### src/rtl/kr580_pkg.sv
// Shared types and default constants for the kr580 memory/port controller.
package kr580_pkg;

  typedef enum logic [1:0] {
    ST_IDLE = 2'd0,
    ST_WAIT = 2'd1,
    ST_DATA = 2'd2
  } memctl_state_t;

  localparam logic [7:0]  KR580_BANK_PORT = 8'hFE;
  localparam logic [15:0] KR580_WIN_BASE  = 16'hC000;

endpackage

### src/rtl/kr580_memctl_wait.sv
// Wait-state timer: 4-bit loadable down-counter that stops at zero.
// o_done flags the final wait cycle, so the FSM can leave WAIT on that same edge.
module kr580_memctl_wait (
  input  logic       clock,
  input  logic       reset_n,
  input  logic       i_load,
  input  logic [3:0] i_load_val,
  input  logic       i_dec,
  output logic       o_done
);

  logic [3:0] r_cnt;

  always_ff @(posedge clock or negedge reset_n) begin
    if (!reset_n) begin
      r_cnt <= 4'd0;
    end else if (i_load) begin
      r_cnt <= i_load_val;
    end else if (i_dec && (r_cnt != 4'd0)) begin
      r_cnt <= r_cnt - 4'd1;
    end
  end

  assign o_done = (r_cnt <= 4'd1);

endmodule

### src/rtl/kr580_memctl.sv
// kr580_memctl: wait-state handshake, bank-switched upper window and bank I/O port for the kr580 bus.
// Build option KR580_MEMCTL_ROMPROT_EN: memory writes at or below ROM_TOP never raise mem_we.
module kr580_memctl
  import kr580_pkg::*;
#(
  parameter int          WAIT      = 1,
  parameter int          BANK_W    = 2,
  parameter logic [15:0] WIN_BASE  = KR580_WIN_BASE,
  parameter logic [7:0]  BANK_PORT = KR580_BANK_PORT,
  parameter logic [15:0] ROM_TOP   = 16'h07FF
) (
  input  logic               clock,
  input  logic               reset_n,
  input  logic [15:0]        address,
  input  logic [7:0]         out,
  input  logic               rd,
  input  logic               we,
  input  logic               pr,
  input  logic               pw,
  output logic [7:0]         in,
  output logic               ready,
  output logic [15+BANK_W:0] mem_address,
  output logic [7:0]         mem_wdata,
  output logic               mem_we,
  input  logic [7:0]         mem_rdata,
  output logic [BANK_W-1:0]  bank
);

  memctl_state_t r_state, w_state_nxt;

  logic [7:0]         r_in;
  logic [7:0]         r_wdata;
  logic               r_ready;
  logic               r_mem_we;
  logic               r_is_wr;
  logic [15+BANK_W:0] r_mem_addr;
  logic [BANK_W-1:0]  r_bank;

  logic               w_take_we, w_take_rd, w_take_pw, w_take_pr, w_take_mem;
  logic               w_cnt_dec, w_wait_last, w_prot, w_is_bank_port;
  logic [15+BANK_W:0] w_phys;

  always_comb begin
    w_phys = {{BANK_W{1'b0}}, address};
    if (address >= WIN_BASE) w_phys = {r_bank, address};
  end

  assign w_is_bank_port = (address[7:0] == BANK_PORT);

`ifdef KR580_MEMCTL_ROMPROT_EN
  assign w_prot = (address <= ROM_TOP);
`else
  localparam logic [15:0] unused_rom_top = ROM_TOP;
  assign w_prot = 1'b0;
`endif

  // The ready cycle is treated as busy so a request still held from the finishing access is not re-taken.
  always_comb begin
    w_state_nxt = r_state;
    w_take_we   = 1'b0;
    w_take_rd   = 1'b0;
    w_take_pw   = 1'b0;
    w_take_pr   = 1'b0;
    w_cnt_dec   = 1'b0;
    case (r_state)
      ST_IDLE: begin
        if (!r_ready) begin
          w_take_we = we;
          w_take_rd = !we && rd;
          w_take_pw = !we && !rd && pw;
          w_take_pr = !we && !rd && !pw && pr;
          if (we || rd) w_state_nxt = (WAIT == 0) ? ST_DATA : ST_WAIT;
        end
      end
      ST_WAIT: begin
        w_cnt_dec = 1'b1;
        if (w_wait_last) w_state_nxt = ST_DATA;
      end
      ST_DATA: w_state_nxt = ST_IDLE;
      default: w_state_nxt = ST_IDLE;
    endcase
  end

  assign w_take_mem = w_take_we | w_take_rd;

  kr580_memctl_wait u_wait (
    .clock      (clock),
    .reset_n    (reset_n),
    .i_load     (w_take_mem),
    .i_load_val (4'(WAIT)),
    .i_dec      (w_cnt_dec),
    .o_done     (w_wait_last)
  );

  always_ff @(posedge clock or negedge reset_n) begin
    if (!reset_n) r_state <= ST_IDLE;
    else          r_state <= w_state_nxt;
  end

  // The mapped address already carries the bank, so later bank writes cannot disturb an access in flight.
  always_ff @(posedge clock or negedge reset_n) begin
    if (!reset_n) begin
      r_in       <= 8'h00;
      r_wdata    <= 8'h00;
      r_ready    <= 1'b0;
      r_mem_we   <= 1'b0;
      r_is_wr    <= 1'b0;
      r_mem_addr <= '0;
      r_bank     <= '0;
    end else begin
      r_ready  <= 1'b0;
      r_mem_we <= 1'b0;
      if (w_take_mem) begin
        r_mem_addr <= w_phys;
        r_is_wr    <= w_take_we;
      end
      if (w_take_we) begin
        r_wdata  <= out;
        r_mem_we <= !w_prot;
      end
      if (w_take_pw && w_is_bank_port) r_bank <= out[BANK_W-1:0];
      if (w_take_pr) r_in <= w_is_bank_port ? 8'(r_bank) : 8'hFF;
      if (w_take_pw || w_take_pr) r_ready <= 1'b1;
      if (r_state == ST_DATA) begin
        r_ready <= 1'b1;
        if (!r_is_wr) r_in <= mem_rdata;
      end
    end
  end

  assign in          = r_in;
  assign ready       = r_ready;
  assign mem_address = r_mem_addr;
  assign mem_wdata   = r_wdata;
  assign mem_we      = r_mem_we;
  assign bank        = r_bank;

endmodule
### config.mk
export PLATFORM = asap7
export DESIGN_NAME = kr580_memctl
export DESIGN_NICKNAME = d
export VERILOG_FILES = /design/src/rtl/kr580_pkg.sv /design/src/rtl/kr580_memctl_wait.sv /design/src/rtl/kr580_memctl.sv
export SDC_FILE = /design/constraint.sdc
export NUM_CORES = 1
export LEC_CHECK = 0
export BUFFER_PORTS_ARGS = -buffer_cell BUFx2_ASAP7_75t_R
export CORE_AREA = 2 2 11.7 9.5
export CORNER = BC
export DETAILED_ROUTE_END_ITERATION = 7
export DIE_AREA = 0 0 13.7 11.5
export PLACE_DENSITY = 0.67
export SETUP_SLACK_MARGIN = 2.0
export SYNTH_ARGS = -nofsm -noshare
export SYNTH_HDL_FRONTEND = slang
export SYNTH_SLANG_ARGS = --single-unit
### constraint.sdc
# times in ps, capacitances in fF
create_clock -name clock -period 185 [get_ports clock]
set_clock_uncertainty 5 [all_clocks]
set_input_delay 37 -clock clock [delete_from_list [all_inputs] [get_ports clock]]
set_output_delay 37 -clock clock [all_outputs]
set_load 2 [all_outputs]
### asap7_excerpts/config.mk
# From asap7/config.mk (excerpt)
# The design's config.mk overrides what is set with ?=.
export DONT_USE_CELLS          = *x1p*_ASAP7* *xp*_ASAP7*
export DONT_USE_CELLS          += SDF* ICG*
export PLACE_DENSITY ?= 0.60
export MIN_ROUTING_LAYER       ?= M2
export MIN_CLK_ROUTING_LAYER   ?= M4
export MAX_ROUTING_LAYER       ?= M7
### asap7_excerpts/tech.lef
# From asap7/lef/asap7_tech_1x_201209.lef (excerpt)
LAYER M1
  TYPE ROUTING ;
  DIRECTION VERTICAL ;
  PITCH 0.036 ;
  WIDTH 0.018 ;
END M1
LAYER M2
  TYPE ROUTING ;
  DIRECTION HORIZONTAL ;
  WIDTH 0.018 ;
  PITCH 0.045 0.036 ;
END M2
LAYER M3
  TYPE ROUTING ;
  DIRECTION VERTICAL ;
  PITCH 0.036 ;
  WIDTH 0.018 ;
END M3
LAYER M4
  TYPE ROUTING ;
  DIRECTION HORIZONTAL ;
  PITCH 0.048 ;
  WIDTH 0.024 ;
END M4
LAYER M5
  TYPE ROUTING ;
  DIRECTION VERTICAL ;
  PITCH 0.048 ;
  WIDTH 0.024 ;
END M5
LAYER M6
  TYPE ROUTING ;
  DIRECTION HORIZONTAL ;
  PITCH 0.064 ;
  WIDTH 0.032 ;
END M6
LAYER M7
  TYPE ROUTING ;
  DIRECTION VERTICAL ;
  PITCH 0.064 ;
  WIDTH 0.032 ;
  TYPE ROUTING ;
  DIRECTION VERTICAL ;
END M7
# From asap7/lef/asap7sc7p5t_28_R_1x_220121a.lef (excerpt)
SITE asap7sc7p5t
  CLASS CORE ;
  SIZE 0.054 BY 0.270 ;
END asap7sc7p5t
### asap7_excerpts/setRC.tcl
# From asap7/setRC.tcl (excerpt)
# kohm/um and fF/um, for estimates until the routed wires are extracted.
set_layer_rc -layer M2 -resistance 4.62311E-02 -capacitance 1.84542E-01
set_layer_rc -layer M3 -resistance 3.63251E-02 -capacitance 1.53955E-01
set_layer_rc -layer M4 -resistance 2.03083E-02 -capacitance 1.89434E-01
set_layer_rc -layer M5 -resistance 1.93005E-02 -capacitance 1.71593E-01
set_layer_rc -layer M6 -resistance 1.18619E-02 -capacitance 1.76146E-01
set_layer_rc -layer M7 -resistance 1.25311E-02 -capacitance 1.47030E-01
set_wire_rc -signal -resistance 3.23151E-02 -capacitance 1.73323E-01
set_wire_rc -clock -resistance 5.13971E-02 -capacitance 1.44549E-01
### asap7_excerpts/cells.lib
/* An excerpt, not the whole library; the values are those that the flow read. It holds, for a
   selection of cell families, the type with the most instances after synthesis of run 1. Some cells
   of the worst setup path after synthesis of run 1 are included. Some of that path's arcs have
   their delay table, with only the index points near the path's slews and loads. Where several
   tables fit an arc's edges, the slowest sets its delay; tables that set no delay on this path are
   left out. Further tables are examples, with their first few index points only. Units and nominal
   conditions, the same in each file, are given once. Everything else is left out. */
/* asap7/lib/NLDM/asap7sc7p5t_AO_RVT_FF_nldm_211120.lib.gz */
library (asap7sc7p5t_AO_RVT_FF_nldm_211120) {
  delay_model : table_lookup;
  capacitive_load_unit (1,ff);
  leakage_power_unit : "1pW";
  time_unit : "1ps";
  voltage_unit : "1V";
  input_threshold_pct_fall : 50;
  input_threshold_pct_rise : 50;
  nom_temperature : 0;
  nom_voltage : 0.77;
  output_threshold_pct_fall : 50;
  output_threshold_pct_rise : 50;
  slew_lower_threshold_pct_fall : 10;
  slew_lower_threshold_pct_rise : 10;
  slew_upper_threshold_pct_fall : 90;
  slew_upper_threshold_pct_rise : 90;
  operating_conditions (PVT_0P77V_0C) {
    process : 1;
    temperature : 0;
    voltage : 0.77;
  }
  lu_table_template (delay_template_7x7_x1) {
    variable_1 : input_net_transition;
    variable_2 : total_output_net_capacitance;
  }
  power_lut_template (power_template_7x7_x1) {
    variable_1 : input_transition_time;
    variable_2 : total_output_net_capacitance;
  }
  cell (AO21x1_ASAP7_75t_R) {
    area : 0.08748;
    leakage_power () {
      value : 82.0151;
    }
    pin (Y) {
      direction : output;
      function : "(A1 * A2) + (B)";
      max_capacitance : 46.08;
      timing () {
        related_pin : "A2";
        timing_sense : positive_unate;
        timing_type : combinational;
        cell_rise (delay_template_7x7_x1) {
          index_1 ("20, 40");
          index_2 ("0.72, 1.44, 2.88");
          values ( \
            "15.9433, 18.2661, 22.3658", \
            "18.6427, 20.9522, 25.113" \
          );
        }
      }
      internal_power () {
        related_pin : "B";
        when : "(!A1 * !A2)";
        rise_power (power_template_7x7_x1) {
          index_1 ("5, 10");
          index_2 ("0.72, 1.44, 2.88");
          values ( \
            "0.124563, 0.130423, 0.135505", \
            "0.118582, 0.123404, 0.128664" \
          );
        }
      }
    }
    pin (A1) {
      direction : input;
      capacitance : 0.620008;
      rise_capacitance : 0.620008;
      fall_capacitance : 0.611597;
    }
    pin (A2) {
      direction : input;
      capacitance : 0.634173;
      rise_capacitance : 0.634173;
      fall_capacitance : 0.634001;
    }
    pin (B) {
      direction : input;
      capacitance : 0.634463;
      rise_capacitance : 0.626818;
      fall_capacitance : 0.634463;
    }
  }
}
/* asap7/lib/NLDM/asap7sc7p5t_INVBUF_RVT_FF_nldm_220122.lib.gz */
library (asap7sc7p5t_INVBUF_RVT_FF_nldm_211120) {
  lu_table_template (delay_template_7x7_x1) {
    variable_1 : input_net_transition;
    variable_2 : total_output_net_capacitance;
  }
  cell (BUFx3_ASAP7_75t_R) {
    area : 0.08748;
    pin (Y) {
      direction : output;
      function : "A";
      max_capacitance : 92.16;
      timing () {
        related_pin : "A";
        timing_sense : positive_unate;
        timing_type : combinational;
        cell_rise (delay_template_7x7_x1) {
          index_1 ("10, 20, 40");
          index_2 ("5.76, 11.52");
          values ( \
            "17.6644, 22.9715", \
            "20.3944, 25.6585", \
            "24.0605, 29.4169" \
          );
        }
      }
    }
    pin (A) {
      direction : input;
      capacitance : 0.693513;
      rise_capacitance : 0.693366;
      fall_capacitance : 0.693513;
    }
  }
  cell (INVx1_ASAP7_75t_R) {
    area : 0.04374;
    leakage_power () {
      value : 32.6162;
    }
    pin (Y) {
      direction : output;
      function : "!A";
      max_capacitance : 46.08;
    }
    pin (A) {
      direction : input;
      capacitance : 0.683716;
      rise_capacitance : 0.683678;
      fall_capacitance : 0.683716;
    }
  }
}
/* asap7/lib/NLDM/asap7sc7p5t_OA_RVT_FF_nldm_211120.lib.gz */
library (asap7sc7p5t_OA_RVT_FF_nldm_211120) {
  lu_table_template (delay_template_7x7_x1) {
    variable_1 : input_net_transition;
    variable_2 : total_output_net_capacitance;
  }
  cell (OA21x2_ASAP7_75t_R) {
    area : 0.10206;
    pin (Y) {
      direction : output;
      function : "(A1 * B) + (A2 * B)";
      max_capacitance : 92.16;
      timing () {
        related_pin : "B";
        timing_sense : positive_unate;
        timing_type : combinational;
        when : "(A1 * !A2)";
        cell_rise (delay_template_7x7_x1) {
          index_1 ("5, 10");
          index_2 ("1.44, 2.88, 5.76");
          values ( \
            "16.2206, 18.7715, 23.1502", \
            "17.1387, 19.688, 24.067" \
          );
        }
      }
    }
    pin (A1) {
      direction : input;
      capacitance : 0.618357;
      rise_capacitance : 0.61012;
      fall_capacitance : 0.618357;
    }
    pin (A2) {
      direction : input;
      capacitance : 0.64849;
      rise_capacitance : 0.64849;
      fall_capacitance : 0.648421;
    }
    pin (B) {
      direction : input;
      capacitance : 0.636321;
      rise_capacitance : 0.636321;
      fall_capacitance : 0.629252;
    }
  }
}
/* asap7/lib/NLDM/asap7sc7p5t_SIMPLE_RVT_FF_nldm_211120.lib.gz */
library (asap7sc7p5t_SIMPLE_RVT_FF_nldm_250407) {
  lu_table_template (delay_template_7x7) {
    variable_1 : input_net_transition;
    variable_2 : total_output_net_capacitance;
  }
  cell (AND3x1_ASAP7_75t_R) {
    area : 0.08748;
    cell_leakage_power : 64.4823;
    leakage_power () {
      value : 64.4823;
    }
    pin (Y) {
      direction : output;
      function : "(A * B * C)";
      max_capacitance : 46.08;
      timing () {
        related_pin : "B";
        timing_sense : positive_unate;
        timing_type : combinational;
        cell_rise (delay_template_7x7) {
          index_1 ("5, 10, 20, 40, 80");
          index_2 ("0.72, 1.44, 2.88");
          values ( \
            "16.7725, 19.377, 23.8259", \
            "17.7186, 20.3156, 24.7689", \
            "19.5793, 22.1907, 26.653", \
            "22.2795, 24.9614, 29.5257", \
            "26.2325, 28.9676, 33.5729" \
          );
        }
      }
    }
    pin (A) {
      direction : input;
      capacitance : 0.653322;
      rise_capacitance : 0.652422;
      fall_capacitance : 0.653322;
    }
    pin (B) {
      direction : input;
      capacitance : 0.612447;
      rise_capacitance : 0.612447;
      fall_capacitance : 0.601276;
    }
    pin (C) {
      direction : input;
      capacitance : 0.645417;
      rise_capacitance : 0.645417;
      fall_capacitance : 0.633478;
    }
  }
}
/* asap7/lib/NLDM/asap7sc7p5t_SEQ_RVT_FF_nldm_220123.lib */
library (asap7sc7p5t_SEQ_RVT_FF_nldm_220123) {
  lu_table_template (delay_template_7x7) {
    variable_1 : input_net_transition;
    variable_2 : total_output_net_capacitance;
  }
  power_lut_template (passive_power_template_7x1) {
    variable_1 : input_transition_time;
  }
  cell (DFFASRHQNx1_ASAP7_75t_R) {
    area : 0.37908;
    leakage_power () {
      value : 190.671;
    }
    pin (QN) {
      direction : output;
      function : "IQN";
      max_capacitance : 46.08;
      timing () {
        related_pin : "CLK";
        timing_sense : non_unate;
        timing_type : rising_edge;
        cell_rise (delay_template_7x7) {
          index_1 ("5, 10");
          index_2 ("2.88, 5.76");
          values ( \
            "46.3054, 55.9834", \
            "47.8334, 57.5094" \
          );
        }
      }
    }
    pin (CLK) {
      direction : input;
      capacitance : 0.503152;
      rise_capacitance : 0.503152;
      fall_capacitance : 0.502958;
      internal_power () {
        when : "(!D * !RESETN * !SETN * !QN)";
        rise_power (passive_power_template_7x1) {
          index_1 ("5, 10, 20");
          values ( \
            "0.3345, 0.32966, 0.324972" \
          );
        }
      }
    }
    pin (D) {
      direction : input;
      capacitance : 0.623429;
      rise_capacitance : 0.623429;
      fall_capacitance : 0.620511;
    }
    pin (RESETN) {
      direction : input;
      capacitance : 0.802909;
      rise_capacitance : 0.802909;
      fall_capacitance : 0.800303;
    }
    pin (SETN) {
      direction : input;
      capacitance : 1.16446;
      rise_capacitance : 1.16211;
      fall_capacitance : 1.16446;
    }
    ff (IQN,IQNN) {
      clear : "!SETN";
      clocked_on : "CLK";
      next_state : "!D";
      preset : "!RESETN";
    }
  }
}
# Cells and area after synthesis of run 1, for the excerpt's cell types
[synth_cells_by_type]
columns = ["cell_type", "count", "total_area_um2"]
rows = [
  ["INVx1", 51, 2.231],
  ["DFFASRHQNx1", 45, 17.059],
  ["AO21x1", 29, 2.537],
  ["AND3x1", 19, 1.662],
  ["OA21x2", 6, 0.612],
  ["BUFx3", 3, 0.262],
  ["types not in the excerpt (17)", 54, 6.226],
  ["all cells", 207, 30.589],
]

# Cell delays on the worst setup path before layout of run 1
# No wires, ideal clock.
[synth_path_start]
kind = "register to register"
launch_clock_arrival_ps = 0.0
[synth_path_arcs]
columns = ["cell_type", "arc", "edges", "in_slew_ps", "fanout", "load_fF", "arc_delay_ps", "t_out_ps"]
rows = [
  ["DFFASRHQNx1", "CLK -> QN", "rise -> rise", 0.0, 6, 3.52, 46.9, 46.9],
  ["AND3x1", "B -> Y", "rise -> rise", 31.1, 4, 2.40, 26.7, 73.7],
  ["BUFx3", "A -> Y", "rise -> rise", 19.1, 10, 6.56, 20.9, 94.6],
  ["AND3x1", "B -> Y", "rise -> rise", 16.4, 4, 2.87, 26.0, 120.5],
  ["AO21x1", "A2 -> Y", "rise -> rise", 21.4, 1, 0.64, 15.9, 136.4],
  ["OA21x2", "B -> Y", "rise -> rise", 7.7, 1, 0.62, 15.3, 151.6],
]
[synth_path_end]
t_arrival_ps = 151.6
required_ps = 165.4
path_slack_ps = 13.7

==> results of run 1 <==
registers in the layout (all words and copies together), names as in the netlist:
register      count
r_is_wr           1
mem_wdata         8
ready             1
in                8
mem_we            1
r_state           2
bank              2
u_wait.r_cnt      4
mem_address      18
cell type report:
cell class | instances | area (sq um) | area share (%)
Clock buffer | 8 | 0.583 | 1.44
Inverter | 52 | 2.32 | 5.71
Multi-Input combinational cell | 99 | 10.3 | 25.5
Sequential cell | 45 | 17.1 | 42.0
Tap cell | 54 | 1.57 | 3.88
Tie cell | 45 | 1.97 | 4.85
Timing Repair Buffer | 90 | 6.74 | 16.6
worst min path at each step:
stage	endpoint	depth (start not counted)
final	mem_address[12]	2
after detailed placement	u_wait.r_cnt[3]	1
after floorplan	bank[0]	0
after global placement	u_wait.r_cnt[3]	1
after global routing	mem_wdata[0]	2
after CTS	mem_wdata[7]	2
timing repair:
action / 4_1_cts / 5_1_grt
hold buffers: 0 / 7
endpoints found under the hold margin: 0 / 11
setup buffers: 0 / 0
setup endpoints to repair: 0 / 5
resized for setup: 0 / 1
metal layers:
metal / vias up / share of wire, % / global-route usage, % / routed length, microns
M1: 886 / - / - / -
M2: 1161 / 37 / 10.9 / 255
M3: 148 / 43 / 9.37 / 295
M4: 56 / 8.5 / 2.37 / 58
M5: 0 / 11 / 3.31 / 73
M6: 0 / 0 / 0 / 0
M7: - / 0 / 0 / 0
power by group:
part	switching [mW]	internal, mW
Combinational	0.416	0.379
Sequential	0.0788	0.557
Clock	0.111	0.0573
Total	0.606	0.993
cells in the mapped netlist (3+ instances only):
master	n	area, sq um
OA21x2	6	0.612
AND4x1	6	0.612
INVx1	51	2.23
AND3x1	19	1.66
AO21x1	29	2.54
NAND2x1	3	0.262
DFFASRHQNx1	45	17.1
BUFx3	3	0.262
AOI221x1	8	1.63
BUFx2	6	0.437
AND2x2	5	0.437
NOR2x1	11	0.962
logic make-up (layout without fill, tap and decap cells):
kind of cell	after synthesis	after routing	synth area share (%)
flops	45	45	55.8
other cells	1	45	0.143
buf+inv	62	150	10.3
simple gates	50	50	15.4
compound gates	49	49	18.3
==> results.sh, run 1 <==
export IMPL_power_mw=1.60
export IMPL_area_growth_pct=32.6
export IMPL_post_route_period_util_pct=92.8
export IMPL_async_flop_share_pct=100
export IMPL_detailedPlace_worstSlack_ps=4.30
export IMPL_die_h_microns=11.5
export IMPL_path_delay_family="simple AND/OR/NAND/NOR gates"
export IMPL_r2r_slack_ps=13
export IMPL_layout_common_cells="BUFx2 (90), INVx1 (51), DFFASRHQNx1 (45), TIEHIx1 (45), AO21x1 (29)"
export IMPL_rsz0062_at_grt="false"
export IMPL_p_leak_nw=17.4
export IMPL_initial_core_util_pct=43.7
export IMPL_startpoint="r_state[0]"
export IMPL_dp_hpwl_microns=547
export IMPL_worstMarginPinSlew_ps=87.8
export IMPL_crit_slowest_cell="DFFASRHQNx1"
export IMPL_path_max_fanout=7
export IMPL_fin_cells=393
export IMPL_overflow=0
export IMPL_ys_flop_type="DFFASRHQNx1"
export IMPL_hold_viol_final=0
export IMPL_cts_reportedPaths_clkPinSlew_ps=28
export IMPL_numClockSinks=45
export IMPL_avgSynthCellArea_sq_um=0.148
export IMPL_cp_endpoint="in[2]"
export IMPL_crit_type="reg2reg"
export IMPL_routed_wl_microns=683
export IMPL_crit_cells=4
export IMPL_synthesis_area_sq_um=30.6
export IMPL_endpoint_kind="flop"
export IMPL_cts_tree="built"
export IMPL_vias=2251
export IMPL_hold_ws_ps=3.60
export IMPL_hp_start="address[12]"
export IMPL_gp_congestion=0.568
export IMPL_drv_cap=0
export IMPL_cp_data_arrival_time_ps=200
export IMPL_period_needed_ps=172
export IMPL_num_antenna_cells=0
export IMPL_drtPass1Iterations=3
export IMPL_required_ps=214
export IMPL_fin_ws_ps=13.3
export IMPL_routed_via_density=5.73
export IMPL_max_slew_margin_pct=72.6
export IMPL_placed_cells=378
export IMPL_synth_seq_cells=45
export IMPL_syn_inst=207
export IMPL_cp_num_buf_inv=0
export IMPL_utilization_pct=57.9
export IMPL_layout_commonest_cell="BUFx2"
export IMPL_outcome="completed"
export IMPL_rows=27
export IMPL_wl_per_cell_microns=1.74
export IMPL_yosys_warnings=1
export IMPL_ctsLongestPathBuffers=2
export IMPL_die_w_microns=13.7
export IMPL_clock_latency_ps=39
export IMPL_grt_max_degree=46
export IMPL_dpl_instance_area_sq_um=39.5
export IMPL_core_sq_um=70.1
export IMPL_cts_buffers=5
export IMPL_min_delay_path_class="in2reg"
export IMPL_vdd_drop_max_mv=9.62
export IMPL_fillCellCount=398
export IMPL_root_buffer="BUFx2"
export IMPL_maxSlewViolCount=0
export IMPL_path_cells="AND3x1 -> AND2x2 -> AND4x2 -> AOI221x1"
export IMPL_reg2reg_from="r_state[0]"
export IMPL_grt_pass1_vias=2123
export IMPL_max_stage_delay_ps=52
export IMPL_io_pins=76
export IMPL_cts_max_level=2
export IMPL_setup_viol_count_final=0
export IMPL_die_area_sq_um=158
export IMPL_final_nets=376
export IMPL_ys_seq_area_share_pct=55.8
export IMPL_drc=0
export IMPL_antenna_left=0
export IMPL_power_density_nw_per_um2=39400
export IMPL_final_area_sq_um=40.6
export IMPL_grt_pass1_wl_microns=1080
export IMPL_drive_gt1_share_pct=33.9
export IMPL_synth_cell_types=23
export IMPL_io_buffers=75
export IMPL_cp_start_kind="flop"
export IMPL_r2r_end="in[2]"
export IMPL_reg2reg_depth=4
export IMPL_tns_ps=0
export IMPL_fmax_mhz=5820
export IMPL_grt_total_usage_pct=5.23
export IMPL_drt_iter0_drc=68
Power figures use the tool's default switching activity.
==> run 2: changes to the inputs <==
--- a/config.mk
+++ b/config.mk
@@ -10,6 +10,7 @@
 export CORNER = BC
 export DETAILED_ROUTE_END_ITERATION = 7
 export DIE_AREA = 0 0 13.7 11.5
+export GPL_TIMING_DRIVEN = 0
 export PLACE_DENSITY = 0.67
 export SETUP_SLACK_MARGIN = 2.0
 export SYNTH_ARGS = -nofsm -noshare
==> results.sh, run 2 (synthesis gave the netlist of run 1 again) <==
export IMPL_final_area_sq_um=41.0
export IMPL_endpoint_kind="flop"
export IMPL_routed_wl_microns=670
export IMPL_pwr_share_comb_pct=47.6
export IMPL_numClockSinks=45
export IMPL_drc=0
export IMPL_ctsLongestPathBuffers=2
export IMPL_vdd_drop_max_mv=9.28
export IMPL_power_internal_mw=1.06
export IMPL_path_delay_family="simple AND/OR/NAND/NOR gates"
export IMPL_wl_per_cell_microns=1.70
export IMPL_cts_max_level=2
export IMPL_grt_max_degree=46
export IMPL_cp_num_buf_inv=1
export IMPL_layout_common_cells="BUFx2 (92), INVx1 (51), DFFASRHQNx1 (45), TIEHIx1 (45), AO21x1 (29)"
export IMPL_max_stage_delay_ps=52
export IMPL_maxSlewViolCount=0
export IMPL_path_cells="AND3x1 -> BUFx3 -> AND3x1 -> AO21x1 -> OA21x2"
export IMPL_grt_pass1_wl_microns=1080
export IMPL_cts_tree="built"
export IMPL_drive_gt1_share_pct=34.0
export IMPL_drt_iter0_drc=43
export IMPL_hold_viol_final=0
export IMPL_rsz0062_at_grt="false"
export IMPL_p_clk_share_pct=14.1
export IMPL_power_frac_seq_pct=38.3
export IMPL_grt_total_usage_pct=5.23
export IMPL_die_area_sq_um=158
export IMPL_core_sq_um=70.1
export IMPL_dp_hpwl_microns=549
export IMPL_root_buffer="BUFx2"
export IMPL_cts_resized=0
export IMPL_io_pins=76
export IMPL_drv_cap=0
export IMPL_crit_slowest_cell="DFFASRHQNx1"
export IMPL_rows=27
export IMPL_path_max_fanout=10
export IMPL_period_needed_ps=178
export IMPL_post_route_period_util_pct=96.4
export IMPL_cts_reportedPaths_clkPinSlew_ps=28
export IMPL_io_buffers=75
export IMPL_antenna_left=0
export IMPL_drtPass1Iterations=3
export IMPL_cp_common_cell="AND3x1"
export IMPL_fmax_mhz=5610
export IMPL_gp_congestion=0.547
export IMPL_setup_viol_count_final=0
export IMPL_tns_ps=0
export IMPL_max_slew_margin_pct=51.3
export IMPL_p_leak_nw=17.9
export IMPL_outcome="completed"
export IMPL_placed_cells=380
export IMPL_fin_cells=395
export IMPL_clock_latency_ps=40
export IMPL_die_h_microns=11.5
export IMPL_swShare_pct=36.6
export IMPL_routed_via_density=5.76
export IMPL_final_nets=378
export IMPL_area_growth_pct=34.1
export IMPL_die_w_microns=13.7
export IMPL_overflow=0
export IMPL_grt_pass1_vias=2137
export IMPL_vias=2274
export IMPL_switchingPower_mw=0.609
export IMPL_cp_data_arrival_time_ps=201
export IMPL_cts_buffers=5
export IMPL_r2r_slack_ps=7
export IMPL_num_antenna_cells=0
export IMPL_largest_reg_flops=18
export IMPL_power_density_nw_per_um2=40600
export IMPL_initial_core_util_pct=43.7
export IMPL_required_ps=207
export IMPL_dpl_instance_area_sq_um=39.6
export IMPL_worstMarginPinSlew_ps=156
export IMPL_layout_commonest_cell="BUFx2"
export IMPL_min_delay_path_class="in2reg"
export IMPL_cp_start_kind="flop"
export IMPL_crit_type="reg2reg"
[run 2: cell type report]
class | count | area, sq um
Buffer | 10 | 0.846
Clock buffer | 8 | 0.948
Fill cell | 413 | 29.0
Inverter | 52 | 2.32
Multi-Input combinational cell | 99 | 10.3
Sequential cell | 45 | 17.1
Tap cell | 54 | 1.57
Tie cell | 45 | 1.97
Timing Repair Buffer | 82 | 5.99
[run 2: power by group through the flow]
| stage | Clock (mW) | Sequential (mW) | Combinational, mW |
|---|---|---|---|
| final | 0.235 | 0.637 | 0.793 |
| after global routing | 0.249 | 0.647 | 0.841 |
| after CTS | 0.239 | 0.638 | 0.804 |
| after detailed placement | 0 | 0.653 | 0.793 |
| after global placement | 0 | 0.651 | 0.784 |
| after floorplan | 0 | 0.643 | 0.560 |
[run 2: metal layers]
metal  routed length (microns)  global-route usage [%]
M7                           0                       0
M6                           0                       0
M5                          61                    2.96
M4                          55                    2.50
M3                         303                    10.1
M2                         250                    10.2
[run 2: worst paths after layout]
| check | startpoint | end | depth (start not counted) |
|---|---|---|---|
| worst min-delay path | out[0] | mem_wdata[0] | 2 |
| worst min register to register | u_wait.r_cnt[3] | u_wait.r_cnt[3] | 1 |
| worst max register to register | r_state[0] | bank[0] | 5 |
| max in group asynchronous | reset_n | in[5] | 1 |
| min in group asynchronous | reset_n | mem_address[10] | 1 |
| worst max-delay path | r_state[0] | bank[0] | 5 |
[run 2: worst register-to-register path, stage by stage, from the launching register on]
cell and delay [ps]:
DFFASRHQNx1 52, AND3x1 26, BUFx3 22, AND3x1 28, AO21x1 17, OA21x2 16
[run 2: per-stage QoR]
step	hold WS, ps	setup WS, ps	power, mW	util [%]
finish	3.46	6.71	1.67	58.6
floorplan	15.1	13.7	1.20	-
detailed placement	35.8	4.75	1.45	56.5
CTS	0.303	6.55	1.68	57.9
global placement	35.7	7.13	1.44	56.5
global route	0.448	2.84	1.74	58.6
[run 2: repair_timing]
| action | 4_1_cts | 5_1_grt |
|---|---|---|
| hold buffers | 0 | 6 |
| setup buffers | 1 | 0 |
| setup endpoints to repair | 7 | 0 |
| hold endpoints to repair | 0 | 6 |
